===== src/rtl/fpga_input_controller.sv =====
// Board-to-CPU input front end.
// Debounces the four active-low pushbuttons and turns them into press events.
// The step key drives a CPU clock enable. The digit, clear and commit keys run
// a decimal operand entry that is handed to the CPU over valid/ready.
// Ports:
//   clk, rst_n    system clock, asynchronous active-low reset
//   KEY[3:0]      raw pushbuttons, active-low: 0 step, 1 digit, 2 clear, 3 commit
//   SW[9:0]       SW[9] manual-clock mode, SW[3:0] digit value
//   step_en       CPU clock enable
//   entry_value   binary value of the digits entered so far (HEX preview)
//   digit_count   number of digits entered so far
//   entry_error   one-cycle pulse when a digit is rejected
//   entry_valid   committed operand available
//   entry_data    committed operand
//   entry_ready   CPU accepts entry_data
module fpga_input_controller #(
  parameter int unsigned DEBOUNCE_CYCLES = 4,
  parameter int unsigned MAX_DIGITS      = 6
) (
  input  logic        clk,
  input  logic        rst_n,
  input  logic [3:0]  KEY,
  input  logic [9:0]  SW,
  output logic        step_en,
  output logic [19:0] entry_value,
  output logic [2:0]  digit_count,
  output logic        entry_error,
  output logic        entry_valid,
  output logic [19:0] entry_data,
  input  logic        entry_ready
);

  localparam int unsigned NKEYS = 4;
  localparam int unsigned VAL_W = 20;
  localparam int unsigned CNT_W = 3;
  localparam int unsigned MUL_W = 24;
  localparam int unsigned DB_W  = $clog2(DEBOUNCE_CYCLES + 1);

  localparam logic [DB_W-1:0]  DB_LAST    = DB_W'(DEBOUNCE_CYCLES - 1);
  localparam logic [CNT_W-1:0] DIGITS_MAX = CNT_W'(MAX_DIGITS);

  localparam int unsigned K_STEP   = 0;
  localparam int unsigned K_DIGIT  = 1;
  localparam int unsigned K_CLEAR  = 2;
  localparam int unsigned K_COMMIT = 3;

  typedef enum logic {
    IDLE_ENTRY,
    PENDING
  } state_t;

  logic [NKEYS-1:0] sync1;
  logic [NKEYS-1:0] k_s;
  logic [NKEYS-1:0] db_state;
  logic [NKEYS-1:0] press;
  logic [DB_W-1:0]  db_cnt [NKEYS];

  state_t           state;
  state_t           state_nx;
  logic [VAL_W-1:0] value_nx;
  logic [VAL_W-1:0] data_nx;
  logic [CNT_W-1:0] count_nx;
  logic             error_nx;
  logic             valid_nx;

  logic [MUL_W-1:0] value_x10;
  logic [VAL_W-1:0] value_acc;
  logic             digit_bad;
  logic             unused_sw;

  // Only SW[9] and SW[3:0] are functional.
  assign unused_sw = ^SW[8:4];

  // Synchronize keys, then accept a change only after DEBOUNCE_CYCLES
  // consecutive disagreeing samples; a 1->0 acceptance emits a press pulse.
  always_ff @(posedge clk or negedge rst_n) begin
    if (!rst_n) begin
      sync1    <= '1;
      k_s      <= '1;
      db_state <= '1;
      press    <= '0;
      for (int i = 0; i < NKEYS; i++) db_cnt[i] <= '0;
    end else begin
      sync1 <= KEY;
      k_s   <= sync1;
      press <= '0;
      for (int i = 0; i < NKEYS; i++) begin
        if (k_s[i] == db_state[i]) begin
          db_cnt[i] <= '0;
        end else if (db_cnt[i] == DB_LAST) begin
          db_cnt[i]   <= '0;
          db_state[i] <= ~db_state[i];
          press[i]    <= db_state[i];
        end else begin
          db_cnt[i] <= db_cnt[i] + DB_W'(1);
        end
      end
    end
  end

  // Free-running enable, or one pulse per step press in manual-clock mode.
  always_ff @(posedge clk or negedge rst_n) begin
    if (!rst_n) step_en <= 1'b0;
    else        step_en <= SW[9] ? press[K_STEP] : 1'b1;
  end

  // value*10 + digit; digit_count < MAX_DIGITS keeps this inside 20 bits.
  assign value_x10 = (MUL_W'(entry_value) << 3) + (MUL_W'(entry_value) << 1);
  assign value_acc = VAL_W'(value_x10 + MUL_W'(SW[3:0]));
  assign digit_bad = (SW[3:0] > 4'd9) || (digit_count >= DIGITS_MAX);

  // Entry state machine: next state and next register values.
  always_comb begin
    state_nx = state;
    value_nx = entry_value;
    count_nx = digit_count;
    data_nx  = entry_data;
    valid_nx = entry_valid;
    error_nx = 1'b0;
    case (state)
      IDLE_ENTRY: begin
        if (press[K_CLEAR]) begin
          value_nx = '0;
          count_nx = '0;
        end else if (press[K_COMMIT]) begin
          data_nx  = entry_value;
          valid_nx = 1'b1;
          value_nx = '0;
          count_nx = '0;
          state_nx = PENDING;
        end else if (press[K_DIGIT]) begin
          if (digit_bad) begin
            error_nx = 1'b1;
          end else begin
            value_nx = value_acc;
            count_nx = digit_count + CNT_W'(1);
          end
        end
      end
      PENDING: begin
        // Key events are dropped here; only the handshake moves us on.
        if (entry_ready) begin
          valid_nx = 1'b0;
          state_nx = IDLE_ENTRY;
        end
      end
      default: state_nx = IDLE_ENTRY;
    endcase
  end

  // Entry state and output registers.
  always_ff @(posedge clk or negedge rst_n) begin
    if (!rst_n) begin
      state       <= IDLE_ENTRY;
      entry_value <= '0;
      digit_count <= '0;
      entry_error <= 1'b0;
      entry_valid <= 1'b0;
      entry_data  <= '0;
    end else begin
      state       <= state_nx;
      entry_value <= value_nx;
      digit_count <= count_nx;
      entry_error <= error_nx;
      entry_valid <= valid_nx;
      entry_data  <= data_nx;
    end
  end

endmodule


===== config.mk =====
export PLATFORM = ihp-sg13g2
export DESIGN_NAME = fpga_input_controller
export DESIGN_NICKNAME = d
export VERILOG_FILES = /design/src/rtl/fpga_input_controller.sv
export SDC_FILE = /design/constraint.sdc
export NUM_CORES = 1
export LEC_CHECK = 0
export BUFFER_PORTS_ARGS = -buffer_cell sg13g2_buf_2
export CELL_PAD_IN_SITES_DETAIL_PLACEMENT = 0
export CELL_PAD_IN_SITES_GLOBAL_PLACEMENT = 1
export CORE_ASPECT_RATIO = 0.8
export CORE_MARGIN = 20
export CORE_UTILIZATION = 47
export DETAILED_ROUTE_END_ITERATION = 8
export PLACE_DENSITY = 0.85
export SYNTH_ARGS = -nofsm -noshare
export SYNTH_HDL_FRONTEND = slang
export SYNTH_SLANG_ARGS = --single-unit

===== constraint.sdc =====
create_clock -name clk -period 1.85 [get_ports clk]
set_clock_uncertainty 0.05 [all_clocks]
set_input_delay 0.0925 -clock clk [delete_from_list [all_inputs] [get_ports clk]]
set_output_delay 0.0925 -clock clk [all_outputs]
set_load 0.02 [all_outputs]

==> results.json, run 1 <==
{
  "ys.flop_type": "dfrbpq_1",
  "die_w_um": 193,
  "drc": 0,
  "fin_util_pct": 59.2,
  "critPathTopFamily": "compound AO/OA/AOI/OAI gates",
  "gr-total-overflow": 0,
  "drv_cap": 0,
  "worst_pin_slew_ns": 0.402,
  "root_buffer": "buf_8",
  "path_clk_slew_ns": 0.03,
  "internal_power_mw": 4.46,
  "seq_area_frac_synth_pct": 41.8,
  "grt_usage_pct": 7.59,
  "design_area_um2": 10600,
  "num_tap_cells": 0,
  "yosysTopAreaCellShare_pct": 41.8,
  "dpl_worst_slack_ns": 0.0510,
  "vias": 4386,
  "final_hold_viol_count": 0,
  "drt_iter0_drc": 275,
  "rsz0062_at_grt": "no",
  "antenna_found_initial": 0,
  "worstPathRequired_ns": 1.97,
  "netlist_area_um2": 8790,
  "leakage_nw": 528,
  "start_util_pct": 49.1,
  "placed_area_um2": 9590,
  "drive_above_1_share_pct": 16.0,
  "r2r_end": "entry_value[19]",
  "grt_max_degree": 17,
  "synth_comb_area_leader": "simple AND/OR/NAND/NOR gates",
  "area_growth_pct": 20.5,
  "start_kind": "flip-flop",
  "netlist_instances": 593,
  "power_mw": 5.87,
  "synth_xor_area_share_pct": 8.42,
  "worstPathArrival_ns": 1.84,
  "violations": "max-fanout violations",
  "min_to": "entry_error",
  "fmaxAchievable_ghz": 0.583,
  "reg2reg_from": "entry_value[1]",
  "synth_compound_area_share_pct": 13.8,
  "die_height_um": 162,
  "pin_count": 63,
  "ir_drop_v": 0.0110,
  "critPathMaxFanout": 8,
  "dp_hpwl_um": 13500,
  "detail_route.vias_per_cell": 6.09,
  "cp_slowest_cell": "dfrbpq_1",
  "die_area_um2": 31300,
  "dr_wl_metal3_um": 7980,
  "min_from": "SW[3]",
  "setup_viol": 0,
  "whs_ns": 0.0429,
  "cts_buffers": 17,
  "core-area_um2": 17900,
  "h-tree-depth": 4,
  "combPwrFrac_pct": 21.6,
  "cts_tree": "done",
  "hold_depth": 3,
  "slew_headroom_pct": 84.0,
  "critPathBufInv": 1,
  "antenna-diode-count": 0,
  "ant_nets": 0,
  "rrSetupSlack_ns": 0.13,
  "synth_area_leader_cell": "dfrbpq_1",
  "end_kind": "flip-flop",
  "numPlacedInstances": 685,
  "seq_power_share_pct": 46.8,
  "synthMuxAreaShare_pct": 5.16,
  "crit_chain": "buf_1 -> o21ai_1 -> a21o_1 -> a21oi_1 -> or2_1 -> nand2b_2 -> o21ai_1 -> a21oi_2 -> or4_1 -> nand4_1",
  "pwr_density_cell_nw_per_um2": 554,
  "outcome": "complete, but fails checks",
  "layout_setup_ws_ns": 0.134,
  "instances_no_fill": 720,
  "dr_wl_metal4_um": 537,
  "path_common_cell": "o21ai_1",
  "fin_crit_sh_pct": 92.8,
  "routedWlPerCell_um": 24.1,
  "rows": 31,
  "place_congestion": 0.496,
  "io_buffers": 57,
  "fin_setup_tns_ns": 0,
  "synth_area_per_cell_um2": 14.8,
  "synth_nets": 610,
  "switching_power_mw": 1.41,
  "wl_um": 17400,
  "finalNetCount": 734,
  "drv_fanout": 1,
  "crit_path_max_incr_delay_ns": 0.25,
  "synthSimpleGateAreaFrac_pct": 24.6,
  "r2r_cells": 10,
  "clock_latency_ns": 0.29,
  "first_pass_iters": 4,
  "yosys.cell_types.count": 32,
  "synthTopCellsByArea": "dfrbpq_1 (42%), o21ai_1 (6.3%), xnor2_1 (6.3%)",
  "synth_seq_cells": 75,
  "yosys_warnings": 1,
  "cts_max_path_buffers": 2,
  "crit_type": "flip-flop to flip-flop",
  "grt_pass1_wl_um": 27600,
  "pwr-share-clk_pct": 31.6,
  "wirelength_metal2_um": 8830,
  "min-delay-path-class": "primary input to flip-flop",
  "grt_pass1_vias": 4453,
  "slew_violations": 0,
  "clock-sinks": 75,
  "min_period_ns": 1.72,
  "swShare_pct": 24.1
}
logic make-up (layout without fill, tap and decap cells):
kind of cell / Yosys count / in the layout
and+or+nand+nor: 248 / 248
DFF: 75 / 75
xor gates and xnor gates: 51 / 51
buffers and inverters: 72 / 199
muxes: 25 / 25
AOI/OAI and AO/OA: 122 / 122
power by group through the flow:
| stage | Sequential, mW | Combinational [mW] | Clock [mW] |
|---|---|---|---|
| 6_report | 2.75 | 1.27 | 1.85 |
| 5_1_grt | 2.77 | 1.40 | 1.95 |
| 4_1_cts | 2.74 | 1.25 | 1.88 |
| 3_5_place_dp | 2.76 | 1.23 | 0 |
| 3_3_place_gp | 2.75 | 1.19 | 0 |
| 2_1_floorplan | 2.77 | 0.818 | 0 |
layer usage:
layer	share of wire [%]	vias to the layer above	GRT usage [%]
Metal5	0.075	-	0
Metal4	3.1	2	0.129
Metal3	46	111	12.4
Metal2	51	1966	18.5
Metal1	-	2307	-
worst reg2reg max path, delay by kind of cell, from the launching register on:
kind            cells  stage delay (ns)
flops               1             0.25
compound gates      5             0.64
simple gates        4             0.52
buf+inv             1             0.14
worst max path at each step:
stage | start | endpoint | slack [ns] | cells past startpoint
after floorplan | entry_value[2] | entry_value[18] | 0.24 | 12
after global placement | entry_value[2] | entry_value[18] | 0.09 | 11
after detailed placement | entry_value[4] | entry_value[18] | 0.05 | 10
final | entry_value[1] | entry_value[19] | 0.13 | 10
after CTS | entry_value[2] | entry_value[19] | 0.04 | 9
after global routing | entry_value[1] | entry_value[19] | 0.006 | 9
cells in the mapped netlist, types with 5 or more instances:
cell,n
a21o_1,10
xnor2_1,38
o21ai_1,61
inv_1,25
nor4_1,8
nor2_1,53
or4_1,6
nor2b_1,18
and2_1,18
nand2b_1,18
buf_2,16
buf_1,27
or3_1,6
xor2_1,13
nor3_1,14
nand3b_1,5
a221oi_1,6
nand2_1,69
or2_1,7
a21oi_1,31
nand4_1,7
a22oi_1,11
dfrbpq_1,75
nand3_1,14
mux2_1,25
cells in the final DEF, fill, tap and decap left out, types with 2 or more instances in the layout:
cell type       n
nand2_1        69
or2_1           7
nor3_1         14
a21o_1         10
xor2_1         13
nand4_1         7
buf_4           2
inv_1          30
o21ai_1        61
buf_2          74
nor3_2          2
nand2b_2        4
xnor2_1        38
nand2b_1       15
mux2_1         25
a21oi_2         4
buf_1          63
dfrbpq_1       71
a221oi_1        6
buf_16         16
nor2b_1        17
nand3_1        14
or4_1           6
dfrbpq_2        4
a21oi_1        30
buf_8           5
nor2_1         53
or3_1           5
dlygate4sd3_1   9
nor4_1          8
nand3b_1        5
a22oi_1        11
and2_1         18
layout make-up:
cell class,instances,area (um2)
clock buffer,17,749
clock inverter,5,27.2
fill,935,7300
inverter,25,136
multi-input combinational,446,4600
sequential,75,3680
timing repair buffer,152,1400
timing repair:
item,CTS,global route
setup buffers,0,4
setup endpoints to repair,0,9
hold endpoints to repair,12,0
hold buffers,9,0
resized for setup,0,12
state kept, by name, indices dropped and copies added, names as in the netlist, 3 cells and up:
signal and flops:
k_s 4, entry_data 20, press 4, db_cnt 12
db_state 4, sync1 4, digit_count 3, entry_value 20
Power figures use the tool's default switching activity.
==> run 2, diff against run 1 <==
--- a/config.mk
+++ b/config.mk
@@ -9,10 +9,10 @@
 export CELL_PAD_IN_SITES_DETAIL_PLACEMENT = 0
 export CELL_PAD_IN_SITES_GLOBAL_PLACEMENT = 1
 export CORE_ASPECT_RATIO = 0.8
-export CORE_MARGIN = 20
 export CORE_UTILIZATION = 47
 export DETAILED_ROUTE_END_ITERATION = 8
-export PLACE_DENSITY = 0.85
+export PLACE_DENSITY_LB_ADDON = 0.1
+export SETUP_SLACK_MARGIN = 0.5
 export SYNTH_ARGS = -nofsm -noshare
 export SYNTH_HDL_FRONTEND = slang
 export SYNTH_SLANG_ARGS = --single-unit
==> results.json, run 2 (synthesized netlist as in run 1, its figures left out) <==
{
  "outcome": "complete, but fails checks",
  "violations": "max-fanout violations",
  "clock_latency_ns": 0.29,
  "rows": 31,
  "mostFrequentLayoutCell": "buf_1",
  "drive_above_1_share_pct": 20.2,
  "antenna-diode-count": 0,
  "h-tree-depth": 4,
  "whs_ns": 0.00610,
  "drv_fanout": 1,
  "crit_chain": "buf_1 -> buf_1 -> nand2_1 -> a21o_1 -> a21oi_2 -> or2_1 -> nand2b_2 -> o21ai_1 -> a21oi_2 -> or4_1 -> nand4_1",
  "worstPathArrival_ns": 1.80,
  "cts_max_path_buffers": 2,
  "internal_power_mw": 4.70,
  "start_util_pct": 49.3,
  "routedWlPerCell_um": 23.1,
  "seq_power_share_pct": 44.5,
  "io_buffers": 57,
  "grt_pass1_wl_um": 28500,
  "dp_hpwl_um": 13300,
  "worstPathRequired_ns": 1.96,
  "worst_pin_slew_ns": 0.261,
  "critPathMaxFanout": 7,
  "place_congestion": 0.515,
  "crit_path_max_incr_delay_ns": 0.24,
  "leakage_nw": 488,
  "pin_count": 63,
  "final_hold_viol_count": 0,
  "rsz0062_at_grt": "yes",
  "fin_setup_tns_ns": 0,
  "switching_power_mw": 1.49,
  "slew_headroom_pct": 89.6,
  "min-delay-path-class": "primary input to asynchronous set/reset pin",
  "final_cell_mix": "buf_1 (99), buf_2 (76), nand2_1 (66)",
  "cp_slowest_cell": "dfrbpq_2",
  "first_pass_iters": 4,
  "detail_route.vias_per_cell": 5.83,
  "grt_usage_pct": 8.22,
  "cts_buffers": 17,
  "finalNetCount": 771,
  "crit_type": "flip-flop to flip-flop",
  "pwr-share-clk_pct": 31.2,
  "drc": 0,
  "core-area_um2": 17800,
  "clock-sinks": 75,
  "fin_crit_sh_pct": 91.2,
  "antenna_found_initial": 0,
  "combPwrFrac_pct": 24.3,
  "fmaxAchievable_ghz": 0.593,
  "area_growth_pct": 27.9,
  "n_fill_cell": 940,
  "ir_drop_v": 0.0156,
  "num_tap_cells": 0,
  "ant_nets": 0,
  "path_clk_slew_ns": 0.03,
  "gr-total-overflow": 0,
  "die_area_um2": 29600,
  "grt_pass1_vias": 4599,
  "wl_um": 17700,
  "die_height_um": 157,
  "pwr_density_cell_nw_per_um2": 551,
  "swShare_pct": 24.1,
  "slew_violations": 0,
  "reg_top3": "entry_data x20, entry_value x20, db_cnt x12",
  "drt_iter0_drc": 281,
  "grt_max_degree": 17,
  "cts_tree": "done",
  "setup_viol": 0,
  "vias": 4474,
  "die_w_um": 188,
  "end_kind": "flip-flop",
  "root_buffer": "buf_8",
  "start_kind": "flip-flop",
  "drv_cap": 0,
  "min_period_ns": 1.69
}
==> run 2: final timing paths <==
check | start | to | slack, ns | cells after the start
max reg2reg | entry_value[3] | entry_value[19] | 0.16 | 11
min | rst_n | entry_value[17] | 0.006 | 1
max in group asynchronous | rst_n | entry_data[4] | 1.20 | 3
max | entry_value[3] | entry_value[19] | 0.16 | 11
min in group clk | SW[1] | entry_value[2] | 0.05 | 4
min reg2reg | sync1[1] | k_s[1] | 0.14 | 0
==> run 2: final cells by class <==
cell class / count / area (um2) / share of cell area, %
Clock buffer: 27 / 822 / 7.31
Sequential cell: 75 / 3690 / 32.9
Clock inverter: 5 / 27.2 / 0.242
Multi-Input combinational cell: 446 / 4690 / 41.7
Inverter: 25 / 136 / 1.21
Timing Repair Buffer: 189 / 1870 / 16.6
==> run 2: through the flow <==
step	utilization, %	instances	power (mW)	worst slack (ns)	cell area (um2)
2_1_floorplan	-	593	3.67	0.298	8910
3_3_place_gp	53.7	687	3.95	0.147	9580
3_5_place_dp	53.7	687	3.98	0.0734	9580
4_1_cts	60.8	749	6.05	0.205	10800
5_1_grt	63.0	767	6.46	0.0167	11200
6_report	63.0	767	6.19	0.163	11200
==> run 2: power groups by stage <==
stage	Clock (mW)	Combinational, mW	Sequential [mW]
2_1_floorplan	0	0.882	2.78
3_3_place_gp	0	1.19	2.76
3_5_place_dp	0	1.21	2.77
4_1_cts	1.96	1.34	2.76
5_1_grt	2.03	1.64	2.79
6_report	1.93	1.50	2.76
==> run 2: routing by layer <==
| metal | part of all wire, % | GRT usage (%) | wire, um |
|---|---|---|---|
| Metal2 | 52 | 20.5 | 9190 |
| Metal3 | 46 | 13.3 | 8100 |
| Metal4 | 2.3 | 0 | 413 |
| Metal5 | 0 | 0 | 0 |
==> run 2: repair_timing <==
item | 4_1_cts | 5_1_grt
pin swaps | 23 | 29
setup buffers | 22 | 18
endpoints found under the hold margin | 9 | 0
gates resized for setup | 27 | 42
gates cloned | 0 | 0
hold buffers | 8 | 0
setup endpoints to repair | 17 | 21
==> run 2: critical path, delay by kind of cell, from the launching register on <==
kind	cells	cell delay (ns)
simple gates	5	0.54
compound gates	4	0.49
buf+inv	2	0.26
flops	1	0.24
==> run 3, diff against run 2 <==
--- a/config.mk
+++ b/config.mk
@@ -9,6 +9,7 @@
 export CELL_PAD_IN_SITES_DETAIL_PLACEMENT = 0
 export CELL_PAD_IN_SITES_GLOBAL_PLACEMENT = 1
 export CORE_ASPECT_RATIO = 0.8
+export CORE_MARGIN = 20
 export CORE_UTILIZATION = 47
 export DETAILED_ROUTE_END_ITERATION = 8
 export PLACE_DENSITY_LB_ADDON = 0.1
==> results.json, run 3 (synthesized netlist as in run 1, its figures left out) <==
{
  "first_pass_iters": 4,
  "setup_viol": 0,
  "worstPathRequired_ns": 1.97,
  "fmaxAchievable_ghz": 0.601,
  "dr_wl_metal4_um": 370,
  "globalRoutemetal4Util_pct": 0.0286,
  "whs_ns": 0.0628,
  "leakage_nw": 499,
  "drive_above_1_share_pct": 19.3,
  "outcome": "complete, but fails checks",
  "critPathCapture": "entry_value[18]",
  "clock-sinks": 75,
  "metal2_usage_pct": 19.7,
  "rows": 31,
  "drv_fanout": 1,
  "grt_util_metal3_pct": 12.8,
  "reg_top3": "entry_data x20, entry_value x20, db_cnt x12",
  "grt_max_degree": 17,
  "reg2reg_from": "entry_value[2]",
  "min_period_ns": 1.66,
  "end_kind": "flip-flop",
  "core-area_um2": 17900,
  "final_hold_viol_count": 0,
  "start_kind": "flip-flop",
  "h-tree-depth": 4,
  "ant_nets": 0,
  "start_util_pct": 49.1,
  "power_mw": 6.06,
  "rrSetupSlack_ns": 0.19,
  "critPathMaxFanout": 7,
  "violations": "max-fanout violations",
  "drv_cap": 0,
  "drt_iter0_drc": 293,
  "drc": 0,
  "io_buffers": 57,
  "root_buffer": "buf_8",
  "slew_headroom_pct": 88.5,
  "wirelength_metal2_um": 9730,
  "antenna_found_initial": 0,
  "fin_util_pct": 61.6,
  "rsz0062_at_grt": "yes",
  "pwr_density_cell_nw_per_um2": 551,
  "wl_um": 18300,
  "cts_max_path_buffers": 2,
  "startpoint": "entry_value[2]",
  "finalNetCount": 767,
  "mostFrequentLayoutCell": "buf_1",
  "die_w_um": 193,
  "cts_tree": "done",
  "worstPathArrival_ns": 1.78,
  "antenna-diode-count": 0,
  "min-delay-path-class": "primary input to flip-flop",
  "dpl_worst_slack_ns": 0.0292,
  "instances_no_fill": 762,
  "layout_setup_ws_ns": 0.186,
  "grt.busiest_layer": "Metal2",
  "dp_hpwl_um": 13600,
  "placed_area_um2": 9550,
  "grt_usage_pct": 7.94,
  "r2r_cells": 12,
  "pin_count": 63,
  "place_congestion": 0.528,
  "ir_drop_v": 0.0199,
  "fin_setup_tns_ns": 0,
  "crit_type": "flip-flop to flip-flop",
  "die_area_um2": 31300,
  "cts_buffers": 17,
  "worst_pin_slew_ns": 0.287,
  "num_tap_cells": 0,
  "routedWlPerCell_um": 24.0,
  "fin_crit_sh_pct": 90.0,
  "dr_wl_metal3_um": 8170,
  "path_clk_slew_ns": 0.03,
  "die_height_um": 162,
  "slew_violations": 0,
  "clock_latency_ns": 0.29,
  "design_area_um2": 11000,
  "gr-total-overflow": 0,
  "r2r_end": "entry_value[18]",
  "grt_pass1_wl_um": 29300,
  "final_cell_mix": "buf_1 (97), buf_2 (80), nand2_1 (66)",
  "area_growth_pct": 25.3,
  "grt_pass1_vias": 4613,
  "vias": 4541,
  "numPlacedInstances": 683,
  "detail_route.vias_per_cell": 5.96
}
## run 3: cell count changes in the layout (fill, tap and decap cells not counted), sizes merged
cell / change
dlygate4sd3: +1
buf: -6
## run 3: metal layers
metal | part of all wire [%] | up-vias
Metal1 | - | 2388
Metal2 | 53 | 2053
Metal3 | 45 | 100
Metal4 | 2.0 | 0
Metal5 | 0 | -
## run 3: worst max-delay path, stage by stage, from the launching register on
cell      delay [ns]
dfrbpq_2        0.24
xor2_1          0.18
nor4_2          0.07
buf_2           0.09
buf_2           0.07
nor2_2          0.09
nor3_2          0.06
or3_2           0.21
nand3_1         0.06
nand3_1         0.08
buf_4           0.10
or4_1           0.18
nand3_1         0.05
## run 3: layout make-up
| class | instances | area, um2 |
|---|---|---|
| Multi-Input combinational cell | 446 | 4670 |
| Sequential cell | 75 | 3690 |
| Clock buffer | 26 | 815 |
| Timing Repair Buffer | 185 | 1660 |
| Fill cell | 959 | 6880 |
| Inverter | 25 | 138 |
| Clock inverter | 5 | 27.2 |
## run 3: timing repair
item                                    CTS  global route
gates resized for setup                  20            23
hold buffers                              9             0
endpoints found under the setup margin   15            27
setup buffers                            25            14
hold endpoints to repair                 13             0
pin swaps                                21            14
## run 3: worst min-delay path by stage
| stage | end | slack (ns) | from | depth (start not counted) |
|---|---|---|---|---|
| after detailed placement | k_s[3] | 0.13 | sync1[3] | 0 |
| after global placement | k_s[0] | 0.13 | sync1[0] | 0 |
| after global routing | entry_value[2] | 0.06 | SW[1] | 4 |
| after CTS | entry_value[2] | 0.04 | SW[1] | 4 |
| final | entry_value[2] | 0.06 | SW[1] | 4 |
| after floorplan | sync1[0] | 0.09 | KEY[0] | 1 |
## run 3: power by group
group | switching [mW] | total (mW) | internal [mW]
sequential | 0.179 | 2.76 | 2.58
clock | 0.568 | 1.92 | 1.35
combinational | 0.747 | 1.38 | 0.631
total | 1.49 | 6.06 | 4.57
